**src/rtl/tap_window_shift.sv**
```systemverilog
// Tap-window delay line: DEPTH-stage pixel shift register with registered newest/centre/oldest taps.
// Optional threshold comparators are built only when THRESH_CMP_EN is defined.
module tap_window_shift #(
  parameter int DATA_W = 8,
  parameter int DEPTH  = 7,
  parameter int CENTER = 3
) (
  input  logic              clk,
  input  logic              reset,
  input  logic              in_valid,
  output logic              in_ready,
  input  logic [DATA_W-1:0] in_data,
  input  logic              line_start,
  output logic              out_valid,
  input  logic              out_ready,
  output logic [DATA_W-1:0] tap_new,
  output logic [DATA_W-1:0] tap_ctr,
  output logic [DATA_W-1:0] tap_old
`ifdef THRESH_CMP_EN
  ,
  input  logic [DATA_W-1:0] thresh,
  output logic [1:0]        brighter,
  output logic [1:0]        darker
`endif
);

  localparam int FILL_W = $clog2(DEPTH + 1);
  localparam logic [FILL_W-1:0] FILL_MAX = FILL_W'(DEPTH);
  localparam logic [FILL_W-1:0] FILL_ONE = FILL_W'(1);

  logic [DATA_W-1:0] stage_q [DEPTH];
  logic [DATA_W-1:0] stage_d [DEPTH];
  logic [FILL_W-1:0] fill_q, fill_d;
  logic              out_valid_q, out_valid_d;
  logic [DATA_W-1:0] tap_new_q, tap_new_d;
  logic [DATA_W-1:0] tap_ctr_q, tap_ctr_d;
  logic [DATA_W-1:0] tap_old_q, tap_old_d;
  logic              accept_s;

  assign in_ready  = !out_valid_q || out_ready;
  assign accept_s  = in_valid && in_ready;
  assign out_valid = out_valid_q;
  assign tap_new   = tap_new_q;
  assign tap_ctr   = tap_ctr_q;
  assign tap_old   = tap_old_q;

  // Next-state: shift and reload taps on accept, drop valid on a pure consume, else hold.
  always_comb begin
    stage_d     = stage_q;
    fill_d      = fill_q;
    out_valid_d = out_valid_q;
    tap_new_d   = tap_new_q;
    tap_ctr_d   = tap_ctr_q;
    tap_old_d   = tap_old_q;
    if (accept_s) begin
      stage_d[0] = in_data;
      for (int k = 1; k < DEPTH; k++) begin
        stage_d[k] = stage_q[k-1];
      end
      // A line restart wins over window completion so no window straddles two lines.
      if (line_start) begin
        fill_d = FILL_ONE;
      end else if (fill_q == FILL_MAX) begin
        fill_d = FILL_MAX;
      end else begin
        fill_d = fill_q + FILL_ONE;
      end
      out_valid_d = (fill_d == FILL_MAX);
      tap_new_d   = in_data;
      tap_ctr_d   = stage_q[CENTER-1];
      tap_old_d   = stage_q[DEPTH-2];
    end else if (out_valid_q && out_ready) begin
      out_valid_d = 1'b0;
    end else begin
      out_valid_d = out_valid_q;
    end
  end

  // State and tap registers.
  always_ff @(posedge clk or posedge reset) begin
    if (reset) begin
      for (int k = 0; k < DEPTH; k++) begin
        stage_q[k] <= '0;
      end
      fill_q      <= '0;
      out_valid_q <= 1'b0;
      tap_new_q   <= '0;
      tap_ctr_q   <= '0;
      tap_old_q   <= '0;
    end else begin
      stage_q     <= stage_d;
      fill_q      <= fill_d;
      out_valid_q <= out_valid_d;
      tap_new_q   <= tap_new_d;
      tap_ctr_q   <= tap_ctr_d;
      tap_old_q   <= tap_old_d;
    end
  end

`ifdef THRESH_CMP_EN
  // Comparisons widen by one bit so the threshold sums cannot wrap.
  function automatic logic is_brighter(input logic [DATA_W-1:0] tap_v,
                                       input logic [DATA_W-1:0] ctr_v,
                                       input logic [DATA_W-1:0] thr_v);
    return {1'b0, tap_v} > ({1'b0, ctr_v} + {1'b0, thr_v});
  endfunction

  function automatic logic is_darker(input logic [DATA_W-1:0] tap_v,
                                     input logic [DATA_W-1:0] ctr_v,
                                     input logic [DATA_W-1:0] thr_v);
    return ({1'b0, tap_v} + {1'b0, thr_v}) < {1'b0, ctr_v};
  endfunction

  logic [1:0] brighter_q, brighter_d;
  logic [1:0] darker_q, darker_d;

  assign brighter = brighter_q;
  assign darker   = darker_q;

  // Flags follow the post-shift tap values and hold with the taps otherwise.
  always_comb begin
    brighter_d = brighter_q;
    darker_d   = darker_q;
    if (accept_s) begin
      brighter_d[0] = is_brighter(stage_q[DEPTH-2], stage_q[CENTER-1], thresh);
      brighter_d[1] = is_brighter(in_data, stage_q[CENTER-1], thresh);
      darker_d[0]   = is_darker(stage_q[DEPTH-2], stage_q[CENTER-1], thresh);
      darker_d[1]   = is_darker(in_data, stage_q[CENTER-1], thresh);
    end else begin
      brighter_d = brighter_q;
      darker_d   = darker_q;
    end
  end

  // Flag registers.
  always_ff @(posedge clk or posedge reset) begin
    if (reset) begin
      brighter_q <= 2'b00;
      darker_q   <= 2'b00;
    end else begin
      brighter_q <= brighter_d;
      darker_q   <= darker_d;
    end
  end
`endif

endmodule

```
**config.mk**
```make
export PLATFORM = asap7
export DESIGN_NAME = tap_window_shift
export DESIGN_NICKNAME = d
export VERILOG_FILES = /design/src/rtl/tap_window_shift.sv
export SDC_FILE = /design/constraint.sdc
export NUM_CORES = 1
export LEC_CHECK = 0
export ABC_AREA = 0
export BUFFER_PORTS_ARGS = -buffer_cell BUFx2_ASAP7_75t_R
export CORE_ASPECT_RATIO = 0.7
export CORE_MARGIN = 1
export CORE_UTILIZATION = 30
export CORNER = BC
export CTS_CLUSTER_DIAMETER = 8
export DETAILED_ROUTE_END_ITERATION = 16
export PLACE_DENSITY = 0.51
export SLEW_MARGIN = 20
export SYNTH_ARGS = -nofsm -noshare
export SYNTH_HDL_FRONTEND = slang
export SYNTH_SLANG_ARGS = --single-unit
```
**constraint.sdc**
```tcl
# times in ps, capacitances in fF
create_clock -name clk -period 177 [get_ports clk]
set_clock_uncertainty 5 [all_clocks]
set_input_delay 8.85 -clock clk [delete_from_list [all_inputs] [get_ports clk]]
set_output_delay 8.85 -clock clk [all_outputs]
set_load 5 [all_outputs]
```
==> impl_metrics.ini, run 1 <==
[power_and_ir_drop]
power_density_nw_per_um2 = 31400
cellLeakagePower_nw = 25.3
power_mw = 1.56
irDropWorstVdd_mv = 6.14

[synthesis]
ys_seq_elements = 60
seq_area_frac_synth_pct = 56.6
synth_cells = 244
syn-cell-area_sq_um = 40.2
avgSynthCellArea_sq_um = 0.165
yosys_warnings = 1
yosysUniqueCellTypes = 19

[timing]
fmax_mhz = 6340
tightest_slew_ps = 67.5
min_period_over_period_pct = 89.1
drv_slew = 0
holdWs_ps = 2.09
relSlewSlack_pct = 78.9
finalCriticalPeriod_ps = 158
fin_ws_ps = 19.2
finalHoldViolCount = 0
setup_tns_ps = 0
setup_viol = 0
rsz0062_at_grt = false

[final_layout]
drive_above_1_share_pct = 43.7
fin_util_pct = 38.1
fill_cells = 644
layout_commonest_cell = BUFx2
fin_area_sq_um = 49.6
instances_no_fill = 434
layout.nets = 373
final_cell_mix = BUFx2, DFFASRHQNx1, TIEHIx1
antenna_cells = 0
synthToLayoutAreaGrowth_pct = 23.4

[clock_network]
h-tree-depth = 3
clk_latency_ps = 45
cts-root-buf = BUFx4
cts-buffers-inserted = 9
clk_pin_slew_ps = 14
cts_tree = done
cts_setup_buffers = 0
cts.path.max_buffers = 2
cts_resized = 0
hold_buffers = 28
cts_sinks = 60

[grt]
grt_pass1_vias = 2376
grt-ovfl-total = 0
grt_pass1_wl_mm = 1.09
grt_usage_pct = 4.67
grt_start_max_net_pins = 26

[die]
die-area_sq_um = 185
die_w_um = 15.8
top_level_ports = 39
die_y_um = 11.7
start_util_pct = 30.9
coreArea_sq_um = 130
rows = 35

[drt]
postRouteAntennaNets = 0
wl_m4_um = 60
via_count = 2358
wl_per_cell_um = 1.45
m3_length_um = 269
dr.pass1.iters = 2
m2_length_um = 283
drc = 0
via_per_inst = 5.43
drt_iter0_markers = 47
drt_wl_total_um = 629
top_layer = M5

[placed_design]
pre_cts_slack_ps = 23.5
dpl-instance-area_sq_um = 45.7
portBuffers = 38
hpwl_um = 430
gp_congestion = 0.516
place_inst = 391

[worst_setup_path]
start_kind = flip-flop
cp-end-kind = flip-flop
crit_type = flip-flop to flip-flop
required_ps = 206
arrival_ps = 186
rrSetupSlack_ps = 19
crit_path_max_fanout = 15

[run_status]
status = finished, final reports clean

[hold_path]
worstHoldPathType = primary input to flip-flop

[run]
max_cap_violations = 0
[flip-flops by register name, indices dropped and copies added (netlist names)]
signal     count
out_valid      1
fill_q         3
stage_q       48
tap_old        8
[worst max-delay path, stage by stage (launching register included)]
cell and delay [ps]:
DFFASRHQNx1 50, OA21x2 26, BUFx3 27, NAND2x1 10
AOI22x1 11, BUFx2 15
[area by class of cell]
type / count / area, sq um / share of cell area (%)
sequential: 60 / 22.7 / 45.8
multi-input combinational: 125 / 13.1 / 26.4
timing repair buffer: 75 / 5.89 / 11.9
tie: 60 / 2.62 / 5.29
tap: 70 / 2.04 / 4.11
clock buffer: 15 / 1.92 / 3.88
inverter: 29 / 1.28 / 2.59
[logic make-up after synthesis]
group | after synthesis | share of synthesized area (%)
AO/OA/AOI/OAI | 64 | 17.0
buffers and inverters | 58 | 10.7
flip-flops | 60 | 56.6
other | 1 | 0.109
AND/OR/NAND/NOR | 61 | 15.6
[synthesized netlist by cell type]
| library cell | number | area, sq um |
|---|---|---|
| DFFASRHQNx1 | 60 | 22.7 |
| OA21x2 | 43 | 4.39 |
| NAND2x1 | 33 | 2.89 |
| INVx1 | 29 | 1.27 |
| BUFx2 | 18 | 1.31 |
| AOI21x1 | 17 | 1.98 |
| AND2x4 | 16 | 2.33 |
| OR2x2 | 9 | 0.787 |
| BUFx12f | 3 | 0.787 |
| BUFx3 | 3 | 0.262 |
| BUFx6f | 3 | 0.437 |
| BUFx4f | 2 | 0.233 |
| NOR2x1 | 2 | 0.175 |
| AO21x1 | 1 | 0.0875 |
| AO32x1 | 1 | 0.117 |
| AOI22x1 | 1 | 0.146 |
| OAI21x1 | 1 | 0.117 |
| OR4x1 | 1 | 0.102 |
| TIEHIx1 | 1 | 0.0437 |
[final timing paths]
check | startpoint | to | cells after the start
setup / recovery | out_valid | fill_q[2] | 5
hold / removal | line_start | fill_q[1] | 5
setup reg to reg | out_valid | fill_q[2] | 5
hold reg to reg | stage_q[34] | stage_q[34] | 1
max in group asynchronous | reset | stage_q[21] | 6
min in group asynchronous | reset | stage_q[46] | 6
[per-layer routing]
layer,track usage [%],up-vias
M1,-,916
M2,10.8,1322
M3,8.12,96
M4,2.85,24
M5,1.38,0
M6,0,0
M7,0,-
[report_power, final]
part | internal (mW) | total [mW] | switching (mW)
combinational | 0.202 | 0.429 | 0.227
clock | 0.266 | 0.441 | 0.174
sequential | 0.616 | 0.690 | 0.0735
Power figures use the tool's default switching activity.
==> run 2: changes to the inputs <==
- CORE_ASPECT_RATIO: 0.7 -> not set
- PLACE_DENSITY: 0.51 -> not set
- PLACE_DENSITY_LB_ADDON: not set -> 0.3
- clock period: 177 -> 180 ps (I/O delays scaled with it)
==> run 2 against run 1 <==
Net effect: the run now ends with negative hold slack unresolved; die area down 0.40%; power down 1.1%; final area up 0.97%; largest cell class unchanged.
==> impl_metrics.ini, run 2 (synthesized netlist as in run 1, its figures left out) <==
[clock_network]
hold_buffers = 27
cts_sinks = 60
h-tree-depth = 3
cts-root-buf = BUFx4
cts_resized = 0
clk_latency_ps = 46
cts-buffers-inserted = 9
cts_tree = done
cts_setup_buffers = 0
clk_pin_slew_ps = 17
cts.path.max_buffers = 2

[hold_path]
worstHoldPathType = primary input to asynchronous set/reset pin

[final_layout]
antenna_cells = 0
fin_area_sq_um = 50.1
instances_no_fill = 448
layout_commonest_cell = BUFx2
final_cell_mix = BUFx2, DFFASRHQNx1, TIEHIx1
fin_util_pct = 38.4
drive_above_1_share_pct = 43.7
synthToLayoutAreaGrowth_pct = 24.6
fill_cells = 678
layout.nets = 372
top_register = stage_q
largest_reg_flops = 48

[worst_setup_path]
path_cells = OA21x2 -> BUFx6f -> NAND2x1 -> AOI22x1 -> BUFx2
rrSetupSlack_ps = 15
cp-end-kind = flip-flop
crit_path_max_fanout = 15
slowest_delay_ps = 51
start_kind = flip-flop
cp_top_family = flip-flops
slowest_stage = DFFASRHQNx1
cp.buffers_inverters = 2
crit_type = flip-flop to flip-flop
required_ps = 207
arrival_ps = 193

[grt]
grt_pass1_wl_mm = 1.02
grt-ovfl-total = 0
grt_start_max_net_pins = 27
grt_pass1_vias = 2251
grt_usage_pct = 4.42

[die]
top_level_ports = 39
rows = 42
start_util_pct = 30.8
die_y_um = 13.6
coreArea_sq_um = 130
die_w_um = 13.6
die-area_sq_um = 184

[timing]
drv_slew = 0
setup_viol = 0
rsz0062_at_grt = false
finalHoldViolCount = 1
fmax_mhz = 6050
setup_tns_ps = 0
finalCriticalPeriod_ps = 165
tightest_slew_ps = 67.0
min_period_over_period_pct = 91.8
relSlewSlack_pct = 79.1
holdWs_ps = -0.0828
fin_ws_ps = 14.8

[drt]
wl_m4_um = 43
wl_per_cell_um = 1.38
drt_iter0_markers = 55
drt_wl_total_um = 616
drc = 0
postRouteAntennaNets = 0
m3_length_um = 296
m2_length_um = 256
via_count = 2350
via_per_inst = 5.25
dr.pass1.iters = 4

[run_status]
status = finished with violations
violations = negative hold slack

[power_and_ir_drop]
p_sw_mw = 0.494
power_density_nw_per_um2 = 30800
clkPwrFrac_pct = 28.6
switching_share_pct = 32.0
power.share.sequential_pct = 44.0
p_int_mw = 1.05
power_mw = 1.54
cellLeakagePower_nw = 25.4
p_comb_share_pct = 27.4
irDropWorstVdd_mv = 6.35

[placed_design]
pre_cts_slack_ps = 24.6
hpwl_um = 432
portBuffers = 38
dpl-instance-area_sq_um = 46.2
place_inst = 405
gp_congestion = 0.508

[run]
max_cap_violations = 0
==> run 2: cell types whose count changed in the layout (fill, tap and decap cells not counted), sizes merged <==
| cell | previous run | this run |
|---|---|---|
| BUF | 90 | 86 |
| INV | 29 | 33 |
==> run 2: path summary, 6_finish.rpt <==
path	start	end	depth (start not counted)
worst max-delay path	out_valid	fill_q[2]	5
worst min-delay path	reset	tap_old[1]	5
worst max register to register	out_valid	fill_q[2]	5
worst min register to register	stage_q[14]	stage_q[14]	1
max in group asynchronous	reset	stage_q[31]	5
min in group clk	line_start	fill_q[1]	5
==> run 2: per-layer routing <==
metal / track usage, % / share of wire, % / vias up
M2: 9.43 / 42 / 1334
M6: 0 / 0 / 0
M7: 0 / 0 / -
M4: 2.40 / 7.0 / 28
M5: 1.38 / 3.1 / 0
M1: - / - / 915
M3: 8.59 / 48 / 73
==> run 2: layout make-up <==
cell class                 instances  area, sq um  share of cell area, %
sequential                        60         22.7                   45.4
timing repair buffer              74         5.93                   11.8
multi-input combinational        125         13.1                   26.2
clock inverter                     4        0.335                  0.669
inverter                          29         1.28                   2.56
tie                               60         2.62                   5.24
tap                               84         2.45                   4.89
clock buffer                      12         1.62                   3.23
==> run 2: worst min-delay path, cell delays in order <==
cell and delay, ps:
BUFx2 10, BUFx2 12, BUFx2 13, INVx2 8
BUFx6f 20
==> run 2: power by group through the flow <==
stage | clock network, mW | registers [mW] | logic, mW
3_3_place_gp | 0 | 0.691 | 0.409
4_1_cts | 0.449 | 0.679 | 0.428
6_report | 0.441 | 0.678 | 0.423
5_1_grt | 0.463 | 0.684 | 0.445
3_5_place_dp | 0 | 0.691 | 0.412
2_1_floorplan | 0 | 0.686 | 0.369
==> run 3: changes to the inputs <==
- ABC_AREA: 0 -> 1
- SKIP_CTS_REPAIR_TIMING: not set -> 1
==> run 3 against run 2 <==
Net effect: the run now ends clean; power down 19%; setup slack worse by 6.0 ps; combinational power down 25%; worst hold slack better by 0.69 ps; critical path type unchanged; first-iteration DRC count down 11%; clock-buffer cell count up 2; largest cell class unchanged.
==> impl_metrics.ini, run 3 <==
[die]
top_level_ports = 39
start_util_pct = 30.7
coreArea_sq_um = 130
die_w_um = 13.5
die_y_um = 13.5
die-area_sq_um = 183
rows = 42

[synthesis]
synth_ff_type = DFFASRHQNx1
synth_top_area_cell = DFFASRHQNx1
synthTopCellsByArea = DFFASRHQNx1, NOR2x1, AO21x1
synth_top_area_share_pct = 57.1
yosys_warnings = 1
synth_cells = 268
yosysUniqueCellTypes = 16
synthTopCellsByCount = DFFASRHQNx1, INVx1, NOR2x1, AO21x1, NAND2x1
ys_seq_elements = 60
synth.most_common_cell = DFFASRHQNx1
postSynth.asyncResetShare_pct = 100
syn-cell-area_sq_um = 39.9
avgSynthCellArea_sq_um = 0.149
seq_area_frac_synth_pct = 57.1

[timing]
drv_slew = 0
rsz0062_at_grt = false
setup_viol = 0
fmax_mhz = 5840
min_period_over_period_pct = 95.2
finalHoldViolCount = 0
setup_tns_ps = 0
finalCriticalPeriod_ps = 171
relSlewSlack_pct = 75.6
tightest_slew_ps = 78.2
fin_ws_ps = 8.71

[power_and_ir_drop]
cellLeakagePower_nw = 20.8
irDropWorstVdd_mv = 6.03
power_mw = 1.25
power_density_nw_per_um2 = 25100

[drt]
dr.pass1.iters = 3
via_per_inst = 5.08
drc = 0
postRouteAntennaNets = 0
via_count = 2402
wl_per_cell_um = 1.26
drt_iter0_markers = 49
drt_wl_total_um = 595

[final_layout]
layout.nets = 398
final_cell_mix = BUFx2, DFFASRHQNx1, TIEHIx1
top_register = stage_q
fill_cells = 658
antenna_cells = 0
synthToLayoutAreaGrowth_pct = 24.9
layout_commonest_cell = BUFx2
largest_reg_flops = 48
drive_above_1_share_pct = 30.6

[worst_setup_path]
path_cells = OAI21x1 -> BUFx24 -> NAND2x1 -> OA21x2
crit_path_max_fanout = 67
slowest_delay_ps = 48
rrSetupSlack_ps = 9
arrival_ps = 196
start_kind = flip-flop
crit_type = flip-flop to flip-flop
slowest_stage = DFFASRHQNx1
required_ps = 205
cp-end-kind = flip-flop

[run_status]
status = finished, final reports clean

[clock_network]
h-tree-depth = 3
cts-root-buf = BUFx4
cts_sinks = 60
cts-buffers-inserted = 9
clk_latency_ps = 45
cts_tree = done
cts.path.max_buffers = 2
clk_pin_slew_ps = 14

[placed_design]
pre_cts_slack_ps = 27.6
gp_congestion = 0.508
hpwl_um = 408
portBuffers = 38

[grt]
grt_pass1_vias = 2145
grt_start_max_net_pins = 68
grt-ovfl-total = 0
grt_usage_pct = 4.30
grt_pass1_wl_um = 990

[hold_path]
worstHoldPathType = primary input to asynchronous set/reset pin

[run]
max_cap_violations = 0
[run 3: cell count changes in the layout (fill, tap and decap cells not counted), moves of 2 or more]
cell     previous run  this run
INVx1              28        45
AO21x1              1        32
OA21x2             43        24
AND2x4             16         0
NAND2x1            33        30
BUFx2              65        75
BUFx12              3         1
NOR2x1              2        35
BUFx6f              7         2
OAI21x1             1         7
AOI21x1            17         1
OR2x2               9         1
[run 3: final timing paths]
check / startpoint / endpoint / cells past startpoint
min in group clk: out_ready / out_valid / 5
setup reg to reg: out_valid / stage_q[36] / 4
setup / recovery: out_valid / stage_q[36] / 4
max in group asynchronous: reset / stage_q[37] / 5
hold / removal: reset / stage_q[36] / 5
hold reg to reg: stage_q[17] / stage_q[9] / 2
[run 3: report_power, final]
part / leakage [nW] / internal [mW] / switching, mW
logic: 12.5 / 0.139 / 0.177
registers: 7.08 / 0.512 / 0.0499
clock network: 1.24 / 0.205 / 0.169
total: 20.8 / 0.855 / 0.396
[run 3: layout make-up]
cell class | instances | area [sq um] | area share, %
clock buffer | 14 | 1.55 | 3.10
sequential | 60 | 22.7 | 45.7
inverter | 46 | 2.03 | 4.07
multi-input combinational | 131 | 12.2 | 24.5
tie | 60 | 2.62 | 5.27
tap | 84 | 2.45 | 4.92
timing repair buffer | 77 | 6.15 | 12.4
clock inverter | 1 | 0.0729 | 0.146
[run 3: stage by stage]
step / util [%] / hold WS, ps / cells / cell area [sq um]
after global routing: 38.4 / 0.908 / 473 / 49.8
after CTS: 36.5 / -30.6 / 439 / 47.3
after detailed placement: 35.2 / 18.9 / 424 / 45.7
after global placement: 35.2 / 18.9 / 424 / 45.7
final: 38.4 / 0.608 / 473 / 49.8
after floorplan: - / 3.42 / 327 / 42.4
[run 3: critical path: cells and delay by family (launching register included)]
kind	cells	cell delay [ps]
and+or+nand+nor	1	18
buffers and inverters	1	27
AOI/OAI and AO/OA	2	35
DFF	1	48
[run 3: cell families after synthesis]
group,share of synthesized area (%)
buf+inv,12.3
compound gates,16.1
simple gates,14.5
other cells,0.110
flops,57.1
[run 3: per-layer routing]
metal / global-route usage [%] / vias to the layer above / wire (um) / part of all wire, %
M7: 0 / - / 0 / 0
M6: 0 / 0 / 0 / 0
M5: 1.39 / 0 / 14 / 2.4
M4: 2.87 / 24 / 48 / 8.1
M3: 7.89 / 76 / 295 / 50
M2: 9.18 / 1333 / 236 / 40
M1: - / 969 / - / -
